--- src/rtl/muldiv_pkg.sv ---
// ---------------------------------------------------------------------------
// muldiv_pkg: op encodings and FSM state constants for muldiv_unit
// Rev 1.0
// ---------------------------------------------------------------------------
`default_nettype none

package muldiv_pkg;

   localparam logic [1:0] OP_MULTU = 2'b00;
   localparam logic [1:0] OP_MULT  = 2'b01;
   localparam logic [1:0] OP_DIVU  = 2'b10;
   localparam logic [1:0] OP_DIV   = 2'b11;

   typedef logic [1:0] state_t;

   localparam state_t ST_IDLE = 2'd0;
   localparam state_t ST_RUN  = 2'd1;
   localparam state_t ST_FIX  = 2'd2;

endpackage

`default_nettype wire

--- src/rtl/muldiv_signfix.sv ---
// ---------------------------------------------------------------------------
// muldiv_signfix: operand magnitude extraction and result sign correction
// Rev 1.0
// ---------------------------------------------------------------------------
`default_nettype none

module muldiv_signfix #(
   parameter int WIDTH = 32
) (
   input  logic [WIDTH-1:0] a,
   input  logic [WIDTH-1:0] b,
   input  logic             sgn,
   output logic [WIDTH-1:0] a_mag,
   output logic [WIDTH-1:0] b_mag,
   output logic             a_neg,
   output logic             b_neg,
   input  logic             is_div,
   input  logic             neg_a,
   input  logic             neg_b,
   input  logic [WIDTH-1:0] res_hi,
   input  logic [WIDTH-1:0] res_lo,
   output logic [WIDTH-1:0] fix_hi,
   output logic [WIDTH-1:0] fix_lo
);

   logic [2*WIDTH-1:0] prod;
   logic [2*WIDTH-1:0] prod_neg;

   assign a_neg = sgn & a[WIDTH-1];
   assign b_neg = sgn & b[WIDTH-1];
   assign a_mag = a_neg ? -a : a;
   assign b_mag = b_neg ? -b : b;

   assign prod     = {res_hi, res_lo};
   assign prod_neg = -prod;

   // Quotient sign follows sign mismatch; remainder follows the dividend.
   always_comb begin
      fix_hi = res_hi;
      fix_lo = res_lo;
      if (is_div) begin
         fix_lo = (neg_a ^ neg_b) ? -res_lo : res_lo;
         fix_hi = neg_a ? -res_hi : res_hi;
      end else if (neg_a ^ neg_b) begin
         fix_hi = prod_neg[2*WIDTH-1:WIDTH];
         fix_lo = prod_neg[WIDTH-1:0];
      end
   end

endmodule

`default_nettype wire

--- src/rtl/muldiv_unit.sv ---
// ---------------------------------------------------------------------------
// muldiv_unit: iterative mult/multu/div/divu with HI/LO; divide needs DIVIDER_EN
// Rev 1.0
// ---------------------------------------------------------------------------
`default_nettype none

module muldiv_unit
   import muldiv_pkg::*;
#(
   parameter int WIDTH = 32
) (
   input  logic             clk,
   input  logic             rst_n,
   input  logic             start,
   input  logic [1:0]       op,
   input  logic [WIDTH-1:0] a,
   input  logic [WIDTH-1:0] b,
   input  logic             hi_we,
   input  logic             lo_we,
   input  logic [WIDTH-1:0] wdata,
   output logic             busy,
   output logic             done,
   output logic             div0,
   output logic [WIDTH-1:0] hi,
   output logic [WIDTH-1:0] lo
);

   localparam int            CW   = $clog2(WIDTH) + 1;
   localparam logic [CW-1:0] LAST = CW'(WIDTH - 1);

   state_t           state_q, state_d;
   logic [CW-1:0]    cnt_q, cnt_d;
   logic [WIDTH-1:0] acc_q, acc_d;
   logic [WIDTH-1:0] mq_q, mq_d;
   logic [WIDTH-1:0] m_q, m_d;
   logic [WIDTH-1:0] hi_q, hi_d;
   logic [WIDTH-1:0] lo_q, lo_d;
   logic             sa_q, sa_d;
   logic             sb_q, sb_d;
   logic             done_q, done_d;

   logic             is_sgn_op;
   logic             is_div_op;
   logic             is_div;
   logic             accept;
   logic [WIDTH-1:0] a_mag, b_mag, fix_hi, fix_lo;
   logic             a_neg, b_neg;
   logic [WIDTH:0]   mul_sum;

   assign is_sgn_op = (op == OP_MULT) || (op == OP_DIV);

`ifdef DIVIDER_EN
   logic             div_q, div_d;
   logic             div0_q, div0_d;
   logic [WIDTH:0]   div_shift;
   logic [WIDTH-1:0] div_rem;
   logic             div_ge;

   assign is_div_op = (op == OP_DIVU) || (op == OP_DIV);
   assign is_div    = div_q;
   assign accept    = start;
   assign div0      = div0_q;

   // Restoring step: partial remainder < divisor, so the difference fits WIDTH bits.
   assign div_shift = {acc_q, mq_q[WIDTH-1]};
   assign div_ge    = div_shift >= {1'b0, m_q};
   assign div_rem   = div_shift[WIDTH-1:0] - m_q;
`else
   assign is_div_op = 1'b0;
   assign is_div    = 1'b0;
   assign accept    = start & ~op[1];
   assign div0      = 1'b0;
`endif

   assign mul_sum = {1'b0, acc_q} + (mq_q[0] ? {1'b0, m_q} : '0);

   muldiv_signfix #(.WIDTH(WIDTH)) u_signfix (
      .a      (a),
      .b      (b),
      .sgn    (is_sgn_op),
      .a_mag  (a_mag),
      .b_mag  (b_mag),
      .a_neg  (a_neg),
      .b_neg  (b_neg),
      .is_div (is_div),
      .neg_a  (sa_q),
      .neg_b  (sb_q),
      .res_hi (acc_q),
      .res_lo (mq_q),
      .fix_hi (fix_hi),
      .fix_lo (fix_lo)
   );

   always_comb begin
      state_d = state_q;
      cnt_d   = cnt_q;
      acc_d   = acc_q;
      mq_d    = mq_q;
      m_d     = m_q;
      hi_d    = hi_q;
      lo_d    = lo_q;
      sa_d    = sa_q;
      sb_d    = sb_q;
      done_d  = 1'b0;
`ifdef DIVIDER_EN
      div_d   = div_q;
      div0_d  = 1'b0;
`endif
      case (state_q)
         ST_IDLE: begin
            if (accept) begin
               state_d = ST_RUN;
               cnt_d   = '0;
               acc_d   = '0;
               // mq holds the multiplier or the dividend; m the multiplicand or divisor.
               mq_d    = is_div_op ? a_mag : b_mag;
               m_d     = is_div_op ? b_mag : a_mag;
               sa_d    = a_neg;
               sb_d    = b_neg;
`ifdef DIVIDER_EN
               div_d   = is_div_op;
`endif
            end else begin
               if (hi_we) hi_d = wdata;
               if (lo_we) lo_d = wdata;
            end
         end
         ST_RUN: begin
            acc_d = mul_sum[WIDTH:1];
            mq_d  = {mul_sum[0], mq_q[WIDTH-1:1]};
`ifdef DIVIDER_EN
            if (div_q) begin
               acc_d = div_ge ? div_rem : div_shift[WIDTH-1:0];
               mq_d  = {mq_q[WIDTH-2:0], div_ge};
            end
`endif
            cnt_d = cnt_q + 1'b1;
            if (cnt_q == LAST) state_d = ST_FIX;
         end
         ST_FIX: begin
            hi_d    = fix_hi;
            lo_d    = fix_lo;
            done_d  = 1'b1;
            state_d = ST_IDLE;
`ifdef DIVIDER_EN
            // Remainder already equals a after sign fix; only the quotient is forced.
            if (div_q && (m_q == '0)) begin
               lo_d   = '1;
               div0_d = 1'b1;
            end
`endif
         end
         default: state_d = ST_IDLE;
      endcase
   end

   always_ff @(posedge clk or negedge rst_n) begin
      if (!rst_n) begin
         state_q <= ST_IDLE;
         cnt_q   <= '0;
         acc_q   <= '0;
         mq_q    <= '0;
         m_q     <= '0;
         hi_q    <= '0;
         lo_q    <= '0;
         sa_q    <= 1'b0;
         sb_q    <= 1'b0;
         done_q  <= 1'b0;
      end else begin
         state_q <= state_d;
         cnt_q   <= cnt_d;
         acc_q   <= acc_d;
         mq_q    <= mq_d;
         m_q     <= m_d;
         hi_q    <= hi_d;
         lo_q    <= lo_d;
         sa_q    <= sa_d;
         sb_q    <= sb_d;
         done_q  <= done_d;
      end
   end

`ifdef DIVIDER_EN
   always_ff @(posedge clk or negedge rst_n) begin
      if (!rst_n) begin
         div_q  <= 1'b0;
         div0_q <= 1'b0;
      end else begin
         div_q  <= div_d;
         div0_q <= div0_d;
      end
   end
`endif

   assign busy = (state_q != ST_IDLE);
   assign done = done_q;
   assign hi   = hi_q;
   assign lo   = lo_q;

endmodule

`default_nettype wire

--- config.mk ---
export PLATFORM = ihp-sg13g2
export DESIGN_NAME = muldiv_unit
export DESIGN_NICKNAME = d
export VERILOG_FILES = /design/src/rtl/muldiv_pkg.sv /design/src/rtl/muldiv_signfix.sv /design/src/rtl/muldiv_unit.sv
export SDC_FILE = /design/constraint.sdc
export NUM_CORES = 1
export LEC_CHECK = 0
export BUFFER_PORTS_ARGS = -buffer_cell sg13g2_buf_2
export CAP_MARGIN = 0
export CORE_UTILIZATION = 30
export DETAILED_ROUTE_END_ITERATION = 7
export SLEW_MARGIN = 20
export SYNTH_ARGS = -nofsm -noshare
export SYNTH_HDL_FRONTEND = slang
export SYNTH_SLANG_ARGS = --single-unit
--- constraint.sdc ---
create_clock -name clk -period 4.8 [get_ports clk]
set_input_delay 0.24 -clock clk [delete_from_list [all_inputs] [get_ports clk]]
set_output_delay 0.24 -clock clk [all_outputs]
set_load 0.05 [all_outputs]
==> results of run 1 <==
## worst max-delay path, cell delays in order, from the launching register on
cell,delay (ns)
dfrbpq_1,0.24
nor4_2,0.21
nand4_1,0.37
nor4_2,0.37
nand4_1,0.31
nor4_2,0.28
nand3b_1,0.19
or3_1,0.19
nand2b_2,0.13
or2_1,0.17
nand2_2,0.05
xor2_1,0.08
a221oi_1,0.13
## state kept, by name, summed over array words and instances, names as in the netlist
register,cells
acc_q,32
hi,32
lo,32
m_q,32
mq_q,32
cnt_q,6
state_q,2
done,1
sa_q,1
sb_q,1
## routing by layer
| metal | routed length, µm | up-vias | track usage [%] |
|---|---|---|---|
| Metal5 | 0 | - | 0 |
| Metal4 | 2080 | 0 | 0.0216 |
| Metal3 | 26700 | 359 | 12.7 |
| Metal2 | 30600 | 5920 | 18.6 |
| Metal1 | - | 6343 | - |
## final cells by class
| type | count | area (µm²) |
|---|---|---|
| Multi-Input combinational cell | 1280 | 12800 |
| Sequential cell | 171 | 8380 |
| Timing Repair Buffer | 333 | 2720 |
| Tie cell | 1 | 7.26 |
| Fill cell | 5009 | 50100 |
| Inverter | 90 | 490 |
| Clock buffer | 49 | 2220 |
| Clock inverter | 11 | 59.9 |
## cell families after synthesis
| logic type | after synthesis | share of synthesized area [%] |
|---|---|---|
| flops | 171 | 35.9 |
| mux | 34 | 2.64 |
| compound gates | 428 | 17.9 |
| xor+xnor | 175 | 10.9 |
| buf+inv | 300 | 9.30 |
| other cells | 1 | 0.0311 |
| simple gates | 643 | 23.4 |
## placed cells by master, fill, tap and decap left out, drive strengths merged, types with 14 or more instances in the layout
| master | n |
|---|---|
| or2 | 23 |
| nor4 | 28 |
| nor2b | 22 |
| dfrbpq | 171 |
| a22oi | 50 |
| and2 | 30 |
| nand2 | 245 |
| nor2 | 138 |
| mux2 | 34 |
| nor3 | 42 |
| o21ai | 237 |
| nand3 | 43 |
| buf | 382 |
| a21o | 14 |
| nand2b | 18 |
| nand4 | 25 |
| inv | 101 |
| a21oi | 100 |
| xnor2 | 118 |
| xor2 | 57 |
| a221oi | 27 |
## power breakdown
group          switching (W)  internal, W  total, W
clock               0.000588      0.00149   0.00208
sequential          0.000464      0.00292   0.00338
combinational        0.00239      0.00142   0.00380
## per-stage QoR
step / util (%) / cell area [µm²]
floorplan: - / 23400
global placement: 31.8 / 24400
detailed placement: 31.8 / 24400
CTS: 34.7 / 26700
global route: 34.7 / 26700
finish: 34.7 / 26700
## final timing paths
check / endpoint / slack, ns
max: hi[30]$_DFFE_PN0P_ / 1.95
min: m_q[31]$_DFFE_PN0P_ / 0.14
max reg2reg: hi[30]$_DFFE_PN0P_ / 1.95
min reg2reg: state_q[1]$_DFFE_PN0P_ / 0.28
max in group asynchronous: hi[4]$_DFFE_PN0P_ / 3.50
min in group asynchronous: mq_q[29]$_DFFE_PN0P_ / 0.22
==> impl_results.md, run 1 <==
- Fin Hold WS: 0.137 ns
- RSZ-0062 raised after global routing: false
- Post-synthesis sequential area ratio: 35.9%
- Skew final: between 0.01 and 0.015 ns
- Worst Reg-to-Reg Cells: 12
- Final WL: 59.3 mm
- Die X-Extent: 314 µm
- # clock sinks: 171
- Die Y-Extent: 314 µm
- Clock latency on the worst-skew pair: 0.30 ns
- DRC Markers: 0
- DR vias: 12.6k
- Max-fanout violation count: 1
- Slew Limit Headroom: 82.2%
- Synth area leaders: dfrbpq_1 (36%), o21ai_1 (9.2%), nand2_1 (7.6%)
- Kind of end point of the critical path: flip-flop
- Antenna Cells: 0
- Worst path required time: 4.94 ns
- Most instantiated cells after synthesis: nand2_1 (244), o21ai_1 (237), buf_1 (176)
- Number of vias per cell: 6.52
- Setup_tns: 0 ns
- Max Root-Sink Buffers: 3
- # Taps: 0
- Hold path start: a[31]
- Initial DRC count: 769
- Yosys cell types: 35
- Core area: 76800 µm²
- Worst R2R Start: mq_q[0]$_DFFE_PN0P_
- Max-slew violation count: 0
- Placer Congestion: 0.526
- CTS root buf: buf_16
- Clock-pin slew on the worst setup and hold paths: ~0.020 ns
- Fmax: between 0.3 and 0.4 GHz
- Final Hold Fails: 0
- Maximum vdd drop: 0.00501 V
- Vias in the first global route: 12.4k
- Total power: 0.00926 W
- Initial core utilization: about 30%
- Post-CTS resize count: 0
- Setup bufs post-CTS: 0
- Synth Register Bits: about 170
- DPL Wire Length: 48.4 mm
- Max Fanout on Critical Path: 8
- Setup CP Type: flip-flop to flip-flop
- Total Nets Final: 2029
- Pin count of the biggest net entering global routing: 17
- Setup ws final: a little under 2 ns
- DP Worst Slack: around 2.0 ns
- MaxCap Viol Count: 0
- Failing checks: max-fanout violations
- Min-Delay Path Class: input port to flip-flop
- WHS Path Cells: 3
- Layout Cells excl Fill: 1935
- I/O Pins: 170
- GR Util All Layers: 7.70%
- Worst-Margin Slew: 0.447 ns
- Die area: 98600 µm²
- Arr. time, crit path: 3.00 ns
- PD cells: 347 nW/µm²
- Inst Count DP: roughly 1.9k
- First drt pass iteration count: 5
- Mapped Area: 23400 µm²
- Most frequent cell after synthesis: nand2_1
- Antenna viol nets, final: 0
- Synthesized instance count: 1752
- First-pass GRT wire length: ~89 mm
- Hold_buf cts: 0
- Share of layout cells above drive strength 1: 11.9%
- CP Launch Type: flip-flop
- Min Clock Period, post-route: roughly 2.9 ns
- Wirelength per Cell: 30.7 µm
- Yosys warnings: 1
- Endpoints failing setup: 0
- Crit share post-route: 59.5%
- Grt ovf: 0
- Htree depth: 5
- Syn avg cell area: 13.3 µm²
- Layout Area Growth over Synthesis: 14.2%
- Static leakage: roughly 3300 nW
- Initial antenna violation count: 0
- Setup crit start: mq_q[0]$_DFFE_PN0P_
- Row Count: 73
- CTS Buf Count: between 40 and 50
- Most used DFF post-synth: dfrbpq_1
- Synth top area share: between 30% and 40%
- PortBufs: 168
- Status: complete, but fails checks
- Dominant cell type by area after synthesis: dfrbpq_1
- Post-Synthesis Net Count: approximately 1.9k
- CTS tree: built
Note: power is estimated with default switching activity, not from simulation.
==> run 2, diff against run 1 <==
Clock period 4.8 ns to 2.4 ns, I/O delays scaled along.
==> impl_results.md, run 2 (synthesis gave the netlist of run 1 again) <==
- Setup CP Type: flip-flop to flip-flop
- Clock-pin slew on the worst setup and hold paths: 0.02 ns
- Worst R2R Start: mq_q[16]$_DFFE_PN0P_
- Min-Delay Path Class: input port to flip-flop
- Design Area, Final: 27500 µm²
- Grt ovf: 0
- # Taps: 0
- Leading cell types in the layout, fill and taps excluded: nand2_1 (244), o21ai_1 (237), buf_1 (227), buf_2 (184), dfrbpq_1 (169)
- Static leakage: approximately 3200 nW
- Die X-Extent: 314 µm
- Number of vias per cell: 6.43
- RR Endpoint: hi[30]$_DFFE_PN0P_
- First-pass GRT wire length: between 90 and 100 mm
- MaxCap Viol Count: 0
- Final WL: 61.2 mm
- Pin count of the biggest net entering global routing: 17
- WHS Path Cells: 3
- Footprint of the multi-input gates: 12900 µm²
- Initial antenna violation count: 0
- Hold path start: wdata[12]
- Endpoints failing setup: 0
- Initial DRC count: 990
- Clock latency on the worst-skew pair: 0.29 ns
- Crit share post-route: 92.9%
- Fin Hold WS: 0.0407 ns
- Vias in the first global route: 12.7k
- DR vias: about 13k
- Maximum vdd drop: 0.0284 V
- Skew final: between 0.005 and 0.006 ns
- Htree depth: 5
- Max Root-Sink Buffers: 3
- Total Nets Final: approximately 2.1k
- Setup_tns: 0 ns
- Row Count: 73
- Share of layout cells above drive strength 1: 13.1%
- Arr. time, crit path: 2.39 ns
- Worst path required time: about 2.6 ns
- Fillers: roughly 5k
- Status: complete, but fails checks
- PortBufs: roughly 170
- Min Clock Period, post-route: 2.23 ns
- Commonest non-fill, non-tap cell in the layout: nand2_1
- Die area: a little under 100000 µm²
- Core area: 76800 µm²
- CP Launch Type: flip-flop
- RSZ-0062 raised after global routing: true
- First drt pass iteration count: 5
- Slew Limit Headroom: 81.6%
- CTS root buf: buf_16
- Worst Reg-to-Reg Cells: 14
- DPL Wire Length: 49.7 mm
- Fmax: 0.449 GHz
- PD cells: 685 nW/µm²
- DP Area: 25100 µm²
- I/O Pins: 170
- Failing checks: max-fanout violations
- CTS Buf Count: 49
- GR Util All Layers: 7.99%
- Layout Area Growth over Synthesis: 17.9%
- Wirelength per Cell: 30.3 µm
- Max-fanout violation count: 1
- Worst-Margin Slew: 0.462 ns
- Max Fanout on Critical Path: 3
- Antenna viol nets, final: 0
- Hold Path Sink: hi[12]$_DFFE_PN0P_
- Worst R2R Setup Slack: 0.17 ns
- DRC Markers: 0
- Final Hold Fails: 0
- CTS tree: built
- # clock sinks: about 170
- Kind of end point of the critical path: flip-flop
- Max-slew violation count: 0
- Setup ws final: ~0.17 ns
- Antenna Cells: 0
- DP Worst Slack: -0.0161 ns
- Register area: 8380 µm²
- Initial core utilization: 30.4%
- Placer Congestion: 0.541
- Die Y-Extent: 314 µm
## run 2: cell count changes in the layout (fill, tap and decap cells not counted), moves of 3 or more
cell / delta
buf_2: +16
a21oi_1: -3
buf_4: +5
buf_8: +4
buf_1: +62
nor4_1: -3
a21oi_2: +3
nor4_2: +3
## run 2: critical path: stages (launching register included)
cell,delay [ns]
dfrbpq_2,0.19
nor4_2,0.13
buf_2,0.11
nand4_1,0.16
nor4_2,0.19
nand4_1,0.15
buf_4,0.11
nor4_2,0.19
nand3b_1,0.15
or3_1,0.16
nand2b_2,0.11
or2_2,0.17
nand2_2,0.04
xor2_1,0.14
a221oi_1,0.09
## run 2: through the flow
stage / total power [W] / cells / utilization (%)
after floorplan: 0.0123 / 1752 / -
after global placement: 0.0144 / 1960 / 32.7
after detailed placement: 0.0146 / 1960 / 32.7
after CTS: 0.0188 / 2022 / 35.7
after global routing: 0.0199 / 2024 / 35.9
final: 0.0189 / 2024 / 35.9
## run 2: what timing repair did
action                                  in CTS  in global routing
endpoints found under the hold margin        2                  0
setup buffers                                0                  2
resized for setup                            1                 16
hold buffers                                 2                  0
pin swaps                                    0                 13
endpoints found under the setup margin       1                 11
## run 2: area by class of cell
cell class                 count  share of cell area [%]
multi-input combinational   1280                    46.7
sequential                   171                    30.4
timing repair buffer         422                    12.8
clock buffer                  49                    8.07
inverter                      90                    1.78
clock inverter                11                   0.217
tie                            1                  0.0264
## run 2: worst max path at each step
stage	start	end
CTS	mq_q[0]$_DFFE_PN0P_	acc_q[29]$_DFFE_PN0P_
detailed placement	mq_q[0]$_DFFE_PN0P_	acc_q[29]$_DFFE_PN0P_
global placement	b[1]	mq_q[30]$_DFFE_PN0P_
floorplan	mq_q[1]$_DFFE_PN0P_	hi[30]$_DFFE_PN0P_
global route	mq_q[1]$_DFFE_PN0P_	hi[30]$_DFFE_PN0P_
finish	mq_q[16]$_DFFE_PN0P_	hi[30]$_DFFE_PN0P_
## run 2: where the power goes
part           total [W]  switching [W]  internal (W)
registers        0.00671       0.000874       0.00584
clock network    0.00416        0.00118       0.00297
logic            0.00801        0.00496       0.00305
total             0.0189        0.00702        0.0119
## run 2: per-layer routing
layer	track usage (%)	up-vias	routed length, µm
Metal1	-	6530	-
Metal2	19.7	6033	31300
Metal4	0.0821	6	2790
Metal3	12.8	445	27100
Metal5	0	-	64
==> run 3, diff against run 2 <==
Settings changed: CORE_UTILIZATION 30 to 54, PLACE_DENSITY from default to 0.79.
==> impl_results.md, run 3 (synthesis gave the netlist of run 1 again) <==
- Die Y-Extent: 243 µm
- Worst R2R Setup Slack: 0.1 ns
- MaxCap Viol Count: 0
- Maximum vdd drop: 0.0154 V
- PD cells: around 650 nW/µm²
- Total Nets Final: 2155
- RSZ-0062 raised after global routing: false
- Layout Cells excl Fill: 2061
- Kind of end point of the critical path: flip-flop
- Static leakage: roughly 1100 nW
- Status: complete, but fails checks
- DR vias: between 10k and 15k
- Setup_tns: 0 ns
- Worst Reg-to-Reg Cells: 12
- Min Clock Period, post-route: 2.30 ns
- Core area: 42300 µm²
- # clock sinks: 171
- CTS Buf Count: slightly below 50
- CTS root buf: buf_8
- WHS Path Cells: 4
- Final WL: 60.3 mm
- First drt pass iteration count: 5
- CP Launch Type: flip-flop
- Hold path start: op[0]
- Max Root-Sink Buffers: 3
- Clock-pin slew on the worst setup and hold paths: 0.03 ns
- Max-slew violation count: 0
- Final Hold Fails: 0
- Inst Count DP: 1921
- Fmax: 0.434 GHz
- Arr. time, crit path: 2.52 ns
- # Taps: 0
- Max-fanout violation count: 1
- Failing checks: max-fanout violations
- Skew final: roughly 0.015 ns
- GR Util All Layers: 13.2%
- Initial DRC count: 1355
- Commonest non-fill, non-tap cell in the layout: nand2_1
- Grt ovf: 0
- DRC Markers: 0
- First-pass GRT wire length: approximately 90 mm
- Layout Area Growth over Synthesis: 18.1%
- Vias in the first global route: roughly 13k
- CTS tree: built
- Hold Path Sink: m_q[31]$_DFFE_PN0P_
- Row Count: 54
- Htree depth: 5
- Clock latency on the worst-skew pair: 0.38 ns
- PortBufs: around 170
- Antenna Cells: 0
- Endpoints failing setup: 0
- Die X-Extent: 243 µm
- Metal2 Wirelength: 28.5 mm
- Crit share post-route: 95.9%
- Share of layout cells above drive strength 1: 12.1%
- Die area: 59000 µm²
- Slew Limit Headroom: 87.0%
- Worst-Margin Slew: 0.327 ns
- DPL Wire Length: approximately 46 mm
- I/O Pins: 170
- Max Fanout on Critical Path: 6
- Metal4 WL: 4.77 mm
- Setup CP Type: flip-flop to flip-flop
- Antenna viol nets, final: 0
- Worst path required time: around 2.6 ns
- RR Endpoint: hi[30]$_DFFE_PN0P_
- Wirelength per Cell: 29.3 µm
- Number of vias per cell: 6.63
- Pin count of the biggest net entering global routing: 17
- Min-Delay Path Class: input port to flip-flop
- Leading cell types in the layout, fill and taps excluded: nand2_1 (244), o21ai_1 (237), buf_1 (216), buf_2 (176), dfrbpq_1 (171)
- Worst R2R Start: mq_q[1]$_DFFE_PN0P_
- Wire length on Metal3: 27.0 mm
- Placer Congestion: roughly 0.54
- Initial antenna violation count: 0
- Initial core utilization: 55.2%
## run 3: changes by cell type in the layout (fill, tap and decap cells not counted), sizes merged
cell and change:
buf -25, dlygate4sd3 +62
## run 3: area by class of cell
class / instances / area [µm²]
clock buffers: 49 / 1500
clock inverters: 11 / 59.9
fillers: 2067 / 14700
inverters: 90 / 490
multi-input cells: 1280 / 12900
flip-flops and latches: 171 / 8380
tie cells: 1 / 7.26
repair buffers: 459 / 4280
## run 3: routing by layer
metal | up-vias | part of all wire (%) | global-route usage, %
Metal1 | 6589 | - | -
Metal2 | 6311 | 47 | 32.1
Metal3 | 753 | 45 | 21.2
Metal4 | 9 | 7.9 | 0.593
Metal5 | - | 0.066 | 0
## run 3: report_power, final
group | total [W] | internal [W] | switching (W)
Clock | 0.00299 | 0.00199 | 0.00100
Combinational | 0.00818 | 0.00305 | 0.00513
Sequential | 0.00684 | 0.00582 | 0.00102
## run 3: repair_timing
item                                    in CTS  in global routing
endpoints found under the setup margin       0                 15
hold buffers                                65                  0
hold endpoints to repair                    63                  0
gates resized for setup                      0                  9
setup buffers                                0                 16
## run 3: metrics by stage
stage | worst slack, ns | utilization (%) | power (W) | hold WS, ns | area [µm²]
finish | 0.0972 | 65.2 | 0.0180 | 0.00505 | 27600
global route | 0.000482 | 65.2 | 0.0190 | 0.0145 | 27600
CTS | 0.0858 | 64.8 | 0.0178 | 0.000602 | 27400
detailed placement | 0.0224 | 58.6 | 0.0147 | 0.271 | 24800
global placement | 0.132 | 58.6 | 0.0144 | 0.271 | 24800
floorplan | 0.214 | - | 0.0123 | 0.217 | 23400
## run 3: how the worst max path moves through the flow
stage | startpoint | endpoint | slack [ns] | depth (start not counted)
after floorplan | mq_q[1]$_DFFE_PN0P_ | hi[30]$_DFFE_PN0P_ | 0.21 | 16
after global placement | b[0] | mq_q[29]$_DFFE_PN0P_ | 0.13 | 13
after detailed placement | b[0] | mq_q[30]$_DFFE_PN0P_ | 0.02 | 13
after CTS | a[0] | m_q[31]$_DFFE_PN0P_ | 0.09 | 14
after global routing | mq_q[1]$_DFFE_PN0P_ | hi[30]$_DFFE_PN0P_ | 0.0005 | 12
final | mq_q[1]$_DFFE_PN0P_ | hi[30]$_DFFE_PN0P_ | 0.1 | 12
## run 3: worst max-delay path, stage by stage, from the launching register on
cell and delay (ns):
dfrbpq_1 0.23, nor4_2 0.21, nand4_1 0.20, nor4_2 0.22
nand4_1 0.20, nor4_2 0.19, nand3b_1 0.17, or3_1 0.17
nand2b_2 0.12, or2_1 0.15, nand2_2 0.04, xor2_1 0.09
a221oi_1 0.17
